==> config.mk <==
export PLATFORM = asap7
export DESIGN_NAME = receptor_serial7b
export DESIGN_NICKNAME = d
export VERILOG_FILES = /design/src/rtl/serial7b_pkg.sv /design/src/rtl/contador_bits7b.sv /design/src/rtl/receptor_serial7b.sv
export SDC_FILE = /design/constraint.sdc
export NUM_CORES = 1
export LEC_CHECK = 0
export BUFFER_PORTS_ARGS = -buffer_cell BUFx2_ASAP7_75t_R
export CORE_MARGIN = 1
export CORE_UTILIZATION = 48
export CORNER = WC
export CTS_BUF_LIST = BUFx4_ASAP7_75t_R BUFx8_ASAP7_75t_R
export CTS_CLUSTER_DIAMETER = 50
export DETAILED_ROUTE_END_ITERATION = 8
export PLACE_DENSITY = 0.8
export SLEW_MARGIN = 10
export SYNTH_ARGS = -nofsm -noshare
export SYNTH_HDL_FRONTEND = slang
export SYNTH_HIERARCHICAL = 1
export SYNTH_MINIMUM_KEEP_SIZE = 0
export SYNTH_SLANG_ARGS = --single-unit
==> constraint.sdc <==
# times in ps, capacitances in fF
create_clock -name clk -period 510 [get_ports clk]
set_input_delay 76.5 -clock clk [delete_from_list [all_inputs] [get_ports clk]]
set_output_delay 76.5 -clock clk [all_outputs]
set_load 3 [all_outputs]
==> src/rtl/serial7b_pkg.sv <==
// Shared definitions for the 7-bit serial link (transmitter and receiver).
package serial7b_pkg;

  // Data bits per frame
  localparam int unsigned LARGURA_QUADRO = 7;

  // Line level while idle; a stop bit carries the same level
  localparam logic LINHA_OCIOSA = 1'b1;

  // Receiver frame states
  typedef enum logic [1:0] {
    OCIOSO   = 2'd0,
    DADOS    = 2'd1,
    PARIDADE = 2'd2,
    PARADA   = 2'd3
  } estado_rx_t;

endpackage

==> src/rtl/contador_bits7b.sv <==
// 3-bit strobe-enabled bit counter with synchronous clear.
// 'terminal' flags the count at which the next strobe takes the last data bit.
module contador_bits7b
  import serial7b_pkg::*;
(
  input  logic clk,
  input  logic rst,
  input  logic clr,
  input  logic en,
  output logic terminal
);

  logic [2:0] contagem_q;

  // Count strobes; clear has priority over the enable
  always_ff @(posedge clk or posedge rst) begin
    if (rst) begin
      contagem_q <= 3'd0;
    end else if (clr) begin
      contagem_q <= 3'd0;
    end else if (en) begin
      contagem_q <= contagem_q + 3'd1;
    end
  end

  assign terminal = (contagem_q == 3'(LARGURA_QUADRO - 1));

endmodule

==> src/rtl/receptor_serial7b.sv <==
// Serial-in/parallel-out receiver for the 7-bit LSB-first serial link.
// Frame: start (0), 7 data bits, [even parity], stop (1).
// Optional parity stage enabled by defining RECEPTOR_PARIDADE_EN.
module receptor_serial7b
  import serial7b_pkg::*;
#(
  parameter int unsigned LARGURA = LARGURA_QUADRO
) (
  input  logic               clk,
  input  logic               rst,
  input  logic               serial_in,
  input  logic               sinal,
  input  logic               ack,
  output logic [LARGURA-1:0] dado,
  output logic               valido,
  output logic               erro_quadro,
`ifdef RECEPTOR_PARIDADE_EN
  output logic               erro_paridade,
`endif
  output logic               sobrecarga,
  output logic               ocupado
);

  estado_rx_t         estado_q;
  logic [LARGURA-1:0] sreg_q;
  logic               ultimo_bit;
  logic               cnt_clr;
  logic               cnt_en;
  logic               paridade_ok;
  logic               parada_ok;
  logic               conclui;

`ifdef RECEPTOR_PARIDADE_EN
  logic paridade_q;
  // Even parity: data plus parity bit must hold an even number of ones
  assign paridade_ok = ~(^{sreg_q, paridade_q});
`else
  assign paridade_ok = 1'b1;
`endif

  // Counter restarts whenever a start bit is seen in OCIOSO
  assign cnt_clr = (estado_q == OCIOSO) && sinal && (serial_in != LINHA_OCIOSA);
  assign cnt_en  = (estado_q == DADOS) && sinal;

  contador_bits7b u_contador (
    .clk      (clk),
    .rst      (rst),
    .clr      (cnt_clr),
    .en       (cnt_en),
    .terminal (ultimo_bit)
  );

  assign parada_ok = (serial_in == LINHA_OCIOSA);
  assign conclui   = (estado_q == PARADA) && sinal && parada_ok && paridade_ok;
  assign ocupado   = (estado_q != OCIOSO);

  // Frame FSM, shift register and registered handshake/status outputs
  always_ff @(posedge clk or posedge rst) begin
    if (rst) begin
      estado_q    <= OCIOSO;
      sreg_q      <= '0;
      dado        <= '0;
      valido      <= 1'b0;
      erro_quadro <= 1'b0;
      sobrecarga  <= 1'b0;
`ifdef RECEPTOR_PARIDADE_EN
      paridade_q    <= 1'b0;
      erro_paridade <= 1'b0;
`endif
    end else begin
      erro_quadro <= 1'b0;
`ifdef RECEPTOR_PARIDADE_EN
      erro_paridade <= 1'b0;
`endif

      if (sinal) begin
        unique case (estado_q)
          OCIOSO: begin
            if (serial_in != LINHA_OCIOSA) estado_q <= DADOS;
          end
          DADOS: begin
            sreg_q <= {serial_in, sreg_q[LARGURA-1:1]};
            if (ultimo_bit) begin
`ifdef RECEPTOR_PARIDADE_EN
              estado_q <= PARIDADE;
`else
              estado_q <= PARADA;
`endif
            end
          end
          PARIDADE: begin
`ifdef RECEPTOR_PARIDADE_EN
            paridade_q <= serial_in;
`endif
            estado_q <= PARADA;
          end
          PARADA: begin
            if (!parada_ok) erro_quadro <= 1'b1;
`ifdef RECEPTOR_PARIDADE_EN
            if (!paridade_ok) erro_paridade <= 1'b1;
`endif
            estado_q <= OCIOSO;
          end
          default: estado_q <= OCIOSO;
        endcase
      end

      // A completing word wins over ack; with ack on the same edge the old word
      // counts as consumed, so sobrecarga is left alone
      if (conclui) begin
        dado   <= sreg_q;
        valido <= 1'b1;
        if (valido && !ack) sobrecarga <= 1'b1;
      end else if (ack && valido) begin
        valido     <= 1'b0;
        sobrecarga <= 1'b0;
      end
    end
  end

endmodule

Word-level counts from Yosys, hierarchy flattened
Cells that the tools add are included.
{"block": "word_totals", "wordCells": 43, "inputBits": 5, "out_inout_bits": 11, "regBits": 22}
{"block": "classes", "eq_ne": 7, "mux": 12, "n_bitwise": 1, "add_sub_neg": 1, "reduce_logical": 15}
{"op": "case mux 2 bit (4 select lines)", "n": 1}
{"op": "logical AND 1 bit", "n": 7}
{"op": "2-to-1 mux 1 bit", "n": 7}
{"op": "2-to-1 mux 3 bit", "n": 2}
{"op": "nonzero test 2 bit", "n": 3}
{"op": "== test 2 bit, second input constant", "n": 2}
{"op": "2-to-1 mux 2 bit", "n": 2}
{"op": "!= test 2 x 1 -> 1 bit, second input constant", "n": 2}
{"op": "AND reduction 2 bit", "n": 2}
{"op": "adder 3 x 1 -> 3 bit, second input constant", "n": 1}
{"op": "== test 3 bit, second input constant", "n": 1}
{"op": "AND reduction 3 bit", "n": 1}
{"op": "== test 2 x 1 -> 1 bit, second input constant", "n": 1}
{"op": "logical NOT 2 bit", "n": 1}
{"op": "!= test 2 bit, second input constant", "n": 1}
{"op": "logical NOT 1 bit", "n": 1}
{"op": "NOT 1 bit", "n": 1}

Logic depth before layout (Yosys ltp)
Gate-level depths: netlist of run 1.
{"block": "depth", "ltp_word": 5, "ltp_mapped": 7, "depth_no_buf": 6}

Hierarchy
Netlist of run 1, hierarchy kept.
{"mod": "receptor_serial7b", "area_each_um2": 13.137, "seq_area_each_um2": 7.203, "cells_each": 82, "instances": 1}
{"mod": "contador_bits7b", "area_each_um2": 2.377, "seq_area_each_um2": 1.137, "cells_each": 19, "instances": 1}

Least setup slack after synthesis of run 1
OpenSTA, ideal clock, no wires.
{"block": "synth_timing", "kind": "reg2reg", "start": "reg estado_q[1]", "end": "reg u_contador.contagem_q[2]", "setup_ps": 33.8, "stages_incl_launch_ff": 7, "t_arrival_ps": 327.3, "synth_period_minus_slack_ps": 361.1, "required_ps": 476.2, "n_path_buf": 1, "path_slack_ps": 148.9, "path_cell_list": "DFFASRHQNx1 INVx3 OR3x1 BUFx6f INVx11 AND5x1 AO21x2"}
{"block": "synth_between", "word_cells_on_any_way": 7, "classes_between": "eq/ne: 1; mux: 1; reduce/logical: 5"}
{"item": "start: declaration", "line": "receptor_serial7b.sv:24", "text": "estado_rx_t estado_q;"}
{"item": "start signal: assignment", "line": "receptor_serial7b.sv:60", "text": "estado_q <= OCIOSO;"}
{"item": "start signal: assignment", "line": "receptor_serial7b.sv:79", "text": "if (serial_in != LINHA_OCIOSA) estado_q <= DADOS;"}
{"item": "start signal: assignment", "line": "receptor_serial7b.sv:87", "text": "estado_q <= PARADA;"}
{"item": "== test 2 x 1 -> 1 bit", "line": "receptor_serial7b.sv:43", "text": "assign cnt_en = (estado_q == DADOS) && sinal;"}
{"item": "logical AND 1 bit", "line": "receptor_serial7b.sv:43"}
{"item": "net cnt_en", "line": "receptor_serial7b.sv:28", "text": "logic cnt_en;"}
{"item": "nonzero test 2 bit (no line)"}
{"item": "end signal: assignment", "line": "contador_bits7b.sv:22", "text": "contagem_q <= contagem_q + 3'd1;"}
{"item": "end: declaration", "line": "contador_bits7b.sv:13", "text": "logic [2:0] contagem_q;"}
The timed path passes the listed nets, and every way through them passes these cells.
A chain may end at the register's enable or synchronous reset.

Final worst setup path of run 1
{"block": "layout_timing", "start": "reg estado_q[1]", "end": "reg sreg_q[6]"}
{"block": "layout_between", "elab_chain_cells": 2}
{"item": "== test 2 x 1 -> 1 bit", "line": "receptor_serial7b.sv:77", "text": "unique case (estado_q)"}
{"item": "AND reduction 2 bit (no line)"}
{"item": "end signal: assignment", "line": "receptor_serial7b.sv:82", "text": "sreg_q <= {serial_in, sreg_q[LARGURA-1:1]};"}
{"item": "end: declaration", "line": "receptor_serial7b.sv:25", "text": "logic [LARGURA-1:0] sreg_q;"}
Every way passes these cells.

==> results of run 1 <==
worst min path at each step:
stage,end,cells past startpoint,startpoint
floorplan,u_contador/contagem_q[0],1,rst
global placement,valido,1,valido
detailed placement,sreg_q[0],1,sreg_q[0]
CTS,u_contador/contagem_q[2],2,rst
global route,u_contador/contagem_q[1],2,rst
finish,u_contador/contagem_q[2],2,rst
sequential cells by signal (all words and copies together) (netlist names):
register	cells
dado	7
erro_quadro	1
u_contador/contagem_q	3
sobrecarga	1
valido	1
sreg_q	7
estado_q	2
layout by cell type, fill, tap and decap left out, drive strengths merged:
cell       instances
INV               23
BUF               19
AND2               7
TIEHI             22
AOI21              6
AO21               4
AND5               1
NOR2               1
OA22               1
OR3                3
AND4               3
NAND2             10
AND3               2
OR4                1
OAI21              2
XNOR2              1
DFFASRHQN         22
OA21              10
logic make-up after synthesis:
logic type | Yosys count | share of synthesized area
AOI/OAI and AO/OA | 23 | 0.159
and+or+nand+nor | 28 | 0.190
DFF | 22 | 0.538
buffers and inverters | 25 | 0.0977
other | 2 | 0.00564
xor gates and xnor gates | 1 | 0.0103
worst max-delay path, delay by kind of cell (launching register included):
kind                   cells  cell delay [ps]
and+or+nand+nor            2              103
AOI/OAI and AO/OA          1               35
DFF                        1              130
buffers and inverters      2               94
where the power goes:
| part | switching [mW] | internal (mW) |
|---|---|---|
| clock | 0.0107 | 0.00835 |
| combinational | 0.0386 | 0.0386 |
| sequential | 0.0150 | 0.0654 |
| total | 0.0643 | 0.112 |
metrics by stage:
step	util	area (µm²)	total power, mW	hold WS, ps	worst slack, ps
after floorplan	-	16.4	0.144	59.2	149
after global placement	0.608	18.4	0.157	86.1	133
after detailed placement	0.608	18.4	0.159	87.3	126
after CTS	0.618	18.7	0.178	7.27	124
after global routing	0.618	18.7	0.184	4.85	111
final	0.618	18.7	0.177	7.09	123
cell type report:
| class | instances | share of cell area |
|---|---|---|
| inverters | 23 | 0.0654 |
| multi-input cells | 52 | 0.297 |
| tie cells | 22 | 0.0514 |
| well taps | 40 | 0.0623 |
| clock buffers | 3 | 0.0163 |
| flip-flops and latches | 22 | 0.445 |
| repair buffers | 16 | 0.0623 |
per-layer routing:
metal,vias to the layer above,GRT usage,wire (µm)
M3,28,0.107,117
M7,-,0,0
M5,0,0.0202,9
M4,11,0.0177,16
M2,504,0.0961,76
M1,368,-,-
M6,0,0,0
==> impl_metrics.env, run 1 <==
export IMPL_htreeDepth=1
export IMPL_portBuffers=15
export IMPL_worst_r2r_path_depth=5
export IMPL_synth_seq_cells=22
export IMPL_synth_warning_count=33
export IMPL_slew_violations=0
export IMPL_critPathSlowestCell="DFFASRHQNx1"
export IMPL_root_buffer="BUFx4"
export IMPL_cp_data_required_time_ps=559
export IMPL_setup_viol=0
export IMPL_post_cts_setup_buffer_count=0
export IMPL_syn_inst=101
export IMPL_drt_iter0_markers=27
export IMPL_grt_max_degree=20
export IMPL_peakVddDrop_v=0.00536
export IMPL_worstSetupStartpoint="estado_q[1]"
export IMPL_vias=911
export IMPL_grt_overflow=0
export IMPL_io_pins=16
export IMPL_hold_viol=0
export IMPL_ctsLongestPathBuffers=2
export IMPL_tightest_slew_ps=250
export IMPL_dr_pass1_iters=2
export IMPL_cts_tree="done"
export IMPL_fin_nets=145
export IMPL_max_stage_delay_ps=130
export IMPL_core_um2=30.3
export IMPL_critPathKind="reg -> reg"
export IMPL_max_cap_viol_count=0
export IMPL_yosysMostFrequentCell="DFFASRHQNx1"
export IMPL_post_route_period_util=0.758
export IMPL_powerDensity_nw_per_um2=9440
export IMPL_crit_path_end_kind="register"
export IMPL_grt_total_usage=0.0494
export IMPL_fp_row_count=20
export IMPL_start_kind="register"
export IMPL_status="finished clean"
export IMPL_antenna_cells=0
export IMPL_worstSkewPairLatency_ps=73
export IMPL_multi_input_area_um2=5.57
export IMPL_die_w_um=7.68
export IMPL_die_y_um=7.68
export IMPL_totalWireLength_um=220
export IMPL_synth_avg_cell_area_um2=0.154
export IMPL_postCtsHoldBufs=0
export IMPL_grt_pass1_vias=882
export IMPL_r2r_start="estado_q[1]"
export IMPL_synth_top_cell_by_area="DFFASRHQNx1"
export IMPL_wl_per_cell_um=1.24
export IMPL_critPathMaxFanout=8
export IMPL_fin_cells=178
export IMPL_drc=0
export IMPL_synthesis_area_um2=15.5
export IMPL_gp_congestion=0.515
export IMPL_cp_cell_sequence="INVx3 -> OR3x1 -> BUFx2 -> NAND2x1 -> OA21x2"
export IMPL_async_reset_ff_frac=1.00
export IMPL_fill_cells=154
export IMPL_p_leak_nw=173
export IMPL_rrSetupSlack_ps=123
export IMPL_ys_seq_area_frac=0.538
export IMPL_min_path_type="in -> async"
export IMPL_fp_dieArea_um2=59.0
export IMPL_grt_setup_unrepaired="false"
export IMPL_setup_tns_ps=0
export IMPL_seqCellArea_um2=8.34
export IMPL_drive_gt1_frac=0.348
export IMPL_fin_worst_skew_ps=3.61
export IMPL_dp_cells=175
export IMPL_grt_pass1_wl_um=376
export IMPL_critPathCapture="sreg_q[6]"
export IMPL_synth_top_cell_area_share=0.538
export IMPL_numCtsBuffers=3
export IMPL_synth_common_cells="22 x DFFASRHQNx1, 18 x INVx1, 10 x NAND2x1, 10 x OA21x2"
export IMPL_vias_per_cell=5.12
export IMPL_arrival_ps=436
export IMPL_place_hpwl_um=179
export IMPL_clock_sinks=22
export IMPL_clk_pin_slew_ps=33
export IMPL_rr_endpoint="sreg_q[6]"
export IMPL_cts_resized=0
export IMPL_fmax_mhz=2590
export IMPL_yosysUniqueCellTypes=23
export IMPL_area_growth_pct=20.8
export IMPL_start_util=0.512
export IMPL_slew_headroom=0.219
export IMPL_synthFlopType="DFFASRHQNx1"
export IMPL_fin_crit_ps=387
export IMPL_ant_nets=0
export IMPL_ys_top_cells_by_area="DFFASRHQNx1 54%, OA21x2 6.6%, AND2x4 5.6%"
Note: power is estimated with default switching activity, not from simulation.
==> run 2: changes to the inputs <==
clock period = 380 ps   (was 510 ps; I/O delays follow)
==> run 2 against run 1 <==
- power up 37%
- design area up 1.9%
- sequential share of layout area decreased by 0.85 points
- non-clock buffer count increased by 4
- cell count grew 2.8%
- global-route usage increased by 0.20 points
- combinational power increased by 41%
- clock power up 45%
- first-iteration DRC count down 85%
- die area is the same
- clock-buffer cell count stayed put
- register-to-register slack got worse by 96 ps
==> impl_metrics.env, run 2 (synthesized netlist as in run 1, its figures left out) <==
export IMPL_clk_pin_slew_ps=36
export IMPL_wl_per_cell_um=1.23
export IMPL_post_route_period_util=0.930
export IMPL_slew_headroom=0.264
export IMPL_fmax_mhz=2830
export IMPL_pre_cts_slack_ps=28.3
export IMPL_grt_setup_unrepaired="false"
export IMPL_start_util=0.512
export IMPL_fin_crit_ps=353
export IMPL_rr_endpoint="sreg_q[6]"
export IMPL_crit_path_end_kind="output port"
export IMPL_arrival_ps=296
export IMPL_internal_power_mw=0.153
export IMPL_comb_power_share=0.451
export IMPL_worstSkewPairLatency_ps=75
export IMPL_vias=944
export IMPL_die_w_um=7.68
export IMPL_grt_pass1_wl_um=392
export IMPL_power_switching_mw=0.0887
export IMPL_top_regs="dado x7, sreg_q x7, u_contador/contagem_q x3"
export IMPL_p_sw_frac=0.366
export IMPL_crit_buf_inv=2
export IMPL_start_kind="register"
export IMPL_totalWireLength_um=225
export IMPL_max_cap_viol_count=0
export IMPL_dp_cells=177
export IMPL_p_leak_nw=179
export IMPL_path_delay_family="flip-flops"
export IMPL_drive_gt1_frac=0.371
export IMPL_cp_cell_sequence="BUFx2 -> NAND2x1 -> BUFx2"
export IMPL_htreeDepth=1
export IMPL_io_pins=16
export IMPL_slew_violations=0
export IMPL_clock_sinks=22
export IMPL_setup_tns_ps=0
export IMPL_status="finished clean"
export IMPL_grt_total_usage=0.0514
export IMPL_core_um2=30.3
export IMPL_numCtsBuffers=3
export IMPL_powerDensity_nw_per_um2=12700
export IMPL_r2r_start="estado_q[1]"
export IMPL_tightest_slew_ps=235
export IMPL_drt_iter0_markers=4
export IMPL_critPathMaxFanout=6
export IMPL_setup_viol=0
export IMPL_finalWorstSetupSlack_ps=26.6
export IMPL_hold_viol=0
export IMPL_vias_per_cell=5.16
export IMPL_die_y_um=7.68
export IMPL_fin_worst_skew_ps=4.75
export IMPL_root_buffer="BUFx4"
export IMPL_max_stage_delay_ps=109
export IMPL_final_cell_mix="22 x DFFASRHQNx1, 22 x TIEHIx1, 20 x BUFx2"
export IMPL_grt_max_degree=20
export IMPL_ant_nets=0
export IMPL_fp_dieArea_um2=59.0
export IMPL_fin_cells=183
export IMPL_peakVddDrop_v=0.00726
export IMPL_rrSetupSlack_ps=27
export IMPL_drc=0
export IMPL_area_growth_pct=23.1
export IMPL_gp_congestion=0.513
export IMPL_worst_r2r_path_depth=5
export IMPL_critPathKind="reg -> out"
export IMPL_grt_overflow=0
export IMPL_fill_cells=168
export IMPL_crit_top_cell="BUFx2"
export IMPL_cts_tree="done"
export IMPL_cp_data_required_time_ps=323
export IMPL_place_hpwl_um=179
export IMPL_fp_row_count=20
export IMPL_fin_nets=149
export IMPL_antenna_cells=0
export IMPL_ctsLongestPathBuffers=2
export IMPL_power_frac_clock=0.115
export IMPL_post_cts_setup_buffer_count=0
export IMPL_critPathSlowestCell="DFFASRHQNx1"
export IMPL_dr_pass1_iters=2
export IMPL_min_path_type="in -> async"
export IMPL_portBuffers=15
export IMPL_seq_power_share=0.434
export IMPL_grt_pass1_vias=935
-- run 2: repair_timing --
item | 4_1_cts | 5_1_grt
hold buffers | 2 | 0
hold endpoints to repair | 5 | 0
gates resized for setup | 0 | 0
-- run 2: power by group through the flow --
stage / combinational, mW / sequential [mW] / clock, mW
global route: 0.115 / 0.107 / 0.0299
detailed placement: 0.109 / 0.107 / 0
CTS: 0.110 / 0.105 / 0.0281
floorplan: 0.0871 / 0.107 / 0
finish: 0.109 / 0.105 / 0.0277
global placement: 0.107 / 0.106 / 0
-- run 2: final cells by class --
type                    count  area (µm²)  share of cell area
multi-input cells          52        5.57               0.292
inverters                  23        1.22              0.0641
flip-flops and latches     22        8.34               0.437
clock inverters             1      0.0729             0.00382
tie cells                  22       0.962              0.0504
clock buffers               3       0.306              0.0160
well taps                  40        1.17              0.0611
repair buffers             20        1.46              0.0763
-- run 2: worst reg2reg max path, stage by stage (launching register included) --
cell and delay, ps:
DFFASRHQNx1 102, INVx3 22, OR3x1 77, BUFx2 68
NAND2x1 25, OA21x2 36
-- run 2: worst max-delay path by stage --
stage	startpoint	cells past startpoint	endpoint	slack (ps)
after floorplan	estado_q[1]	6	u_contador/contagem_q[2]	19
after global placement	sinal	6	sreg_q[6]	35
after detailed placement	sinal	6	sreg_q[6]	28
after CTS	estado_q[1]	5	sreg_q[6]	25
after global routing	estado_q[1]	5	sreg_q[6]	19
final	estado_q[1]	3	ocupado	27
-- run 2: through the flow --
stage | power, mW | cell area, µm² | hold WS (ps) | util
floorplan | 0.194 | 16.4 | 39.7 | -
global placement | 0.213 | 18.6 | 68.6 | 0.613
detailed placement | 0.216 | 18.6 | 69.3 | 0.613
CTS | 0.243 | 19.1 | 9.97 | 0.630
global route | 0.251 | 19.1 | 8.36 | 0.630
finish | 0.242 | 19.1 | 9.66 | 0.630
-- run 2: routing by layer --
layer,global-route usage,wire length (µm)
M7,0,0
M6,0,0
M5,0.0202,9
M4,0.0170,20
M3,0.108,123
M2,0.106,72
==> run 3: changes to the inputs <==
REMOVE_ABC_BUFFERS = 1   (was unset)
==> run 3 against run 2 <==
- worst setup slack worse by 0.11 ps
- cell count decreased by 0.55%
- first-iteration DRC count up 50%
- design area is 0.38% lower
==> impl_metrics.env, run 3 (synthesized netlist as in run 1, its figures left out) <==
export IMPL_max_cap_viol_count=0
export IMPL_htreeDepth=1
export IMPL_fin_worst_skew_ps=3.48
export IMPL_core_um2=30.3
export IMPL_total_power_mw=0.239
export IMPL_crit_path_end_kind="register"
export IMPL_grt_total_usage=0.0510
export IMPL_cts_resized=0
export IMPL_drc=0
export IMPL_top_regs="dado x7, sreg_q x7, u_contador/contagem_q x3"
export IMPL_place_hpwl_um=177
export IMPL_drive_gt1_frac=0.366
export IMPL_area_growth_pct=22.7
export IMPL_ant_nets=0
export IMPL_grt_setup_unrepaired="false"
export IMPL_grt_pass1_vias=979
export IMPL_portBuffers=15
export IMPL_cp_cell_sequence="INVx3 -> OR3x1 -> BUFx2 -> NAND2x1 -> OA21x2"
export IMPL_fmax_mhz=2830
export IMPL_fin_crit_ps=354
export IMPL_vias_per_cell=5.22
export IMPL_placed_area_um2=18.6
export IMPL_grt_overflow=0
export IMPL_p_leak_nw=178
export IMPL_hold_path_depth=3
export IMPL_totalWireLength_um=221
export IMPL_final_cell_mix="22 x DFFASRHQNx1, 22 x TIEHIx1, 20 x BUFx2"
export IMPL_gp_congestion=0.523
export IMPL_numCtsBuffers=3
export IMPL_ctsLongestPathBuffers=2
export IMPL_start_util=0.512
export IMPL_clk_pin_slew_ps=33
export IMPL_vias=950
export IMPL_post_cts_setup_buffer_count=0
export IMPL_critPathSlowestCell="DFFASRHQNx1"
export IMPL_final_area_um2=19.0
export IMPL_hold_viol=0
export IMPL_min_from="serial_in"
export IMPL_cp_data_required_time_ps=430
export IMPL_setup_viol=0
export IMPL_arrival_ps=403
export IMPL_start_kind="register"
export IMPL_antenna_cells=0
export IMPL_status="finished clean"
export IMPL_min_path_type="in -> reg"
export IMPL_cts_tree="done"
export IMPL_worstSetupStartpoint="estado_q[1]"
export IMPL_powerDensity_nw_per_um2=12600
export IMPL_fp_dieArea_um2=59.0
export IMPL_grt_max_degree=20
export IMPL_grt_pass1_wl_um=388
export IMPL_worstSkewPairLatency_ps=73
export IMPL_worst_r2r_path_depth=5
export IMPL_slew_headroom=0.230
export IMPL_slew_violations=0
export IMPL_wl_per_cell_um=1.21
export IMPL_critPathMaxFanout=8
export IMPL_drt_iter0_markers=6
export IMPL_root_buffer="BUFx4"
export IMPL_clock_sinks=22
export IMPL_die_y_um=7.68
export IMPL_critPathKind="reg -> reg"
export IMPL_fill_cells=157
export IMPL_max_stage_delay_ps=103
export IMPL_post_route_period_util=0.930
export IMPL_fin_nets=149
export IMPL_die_w_um=7.68
export IMPL_tightest_slew_ps=246
export IMPL_dr_pass1_iters=2
export IMPL_fp_row_count=20
export IMPL_io_pins=16
export IMPL_r2r_start="estado_q[1]"
export IMPL_peakVddDrop_v=0.00695
run 3: cell types whose count changed in the layout (fill, tap and decap cells not counted):
cell   previous run  this run
INVx3             2         1
run 3: final timing paths:
check | end | slack, ps
max reg2reg | sreg_q[6] | 26
max | sreg_q[6] | 26
min | erro_quadro | 13
min reg2reg | sreg_q[0] | 87
min in group asynchronous | u_contador/contagem_q[2] | 13
max in group asynchronous | dado[6] | 259
run 3: critical path, delay by kind of cell (launching register included):
family / cells / cell delay (ps)
AND/OR/NAND/NOR: 2 / 101
buffers and inverters: 2 / 89
flip-flops: 1 / 103
AO/OA/AOI/OAI: 1 / 35
run 3: cell type report:
cell class | instances | area [µm²] | share of cell area
flip-flops and latches | 22 | 8.34 | 0.438
multi-input cells | 52 | 5.57 | 0.293
repair buffers | 20 | 1.46 | 0.0766
inverters | 23 | 1.22 | 0.0644
well taps | 40 | 1.17 | 0.0613
tie cells | 22 | 0.962 | 0.0506
clock buffers | 3 | 0.306 | 0.0161
run 3: report_power, final:
group	switching, mW	leakage, nW	total (mW)	internal (mW)
logic	0.0549	117	0.109	0.0535
registers	0.0174	56.2	0.105	0.0877
clock network	0.0146	4.95	0.0258	0.0112
run 3: metrics by stage:
stage               setup TNS (ps)  hold slack [ps]  utilization  instances  worst slack (ps)
finish                           0             13.0        0.627        182              26.5
global route                     0             12.1        0.627        182              17.7
CTS                              0             12.4        0.627        182              25.8
detailed placement               0             69.7        0.613        177              28.7
global placement                 0             68.7        0.613        177              34.6
floorplan                    -48.1             39.7            -        119             -19.7
run 3: layer usage:
layer	wire length, µm	global-route usage	share of wire
M4	17	0.0205	0.077
M6	0	0	0
M7	0	0	0
M3	115	0.109	0.52
M5	10	0.0231	0.045
M2	77	0.0961	0.35
run 3: timing repair:
action,4_1_cts,5_1_grt
setup endpoints to repair,0,0
hold buffers,2,0
hold endpoints to repair,5,0
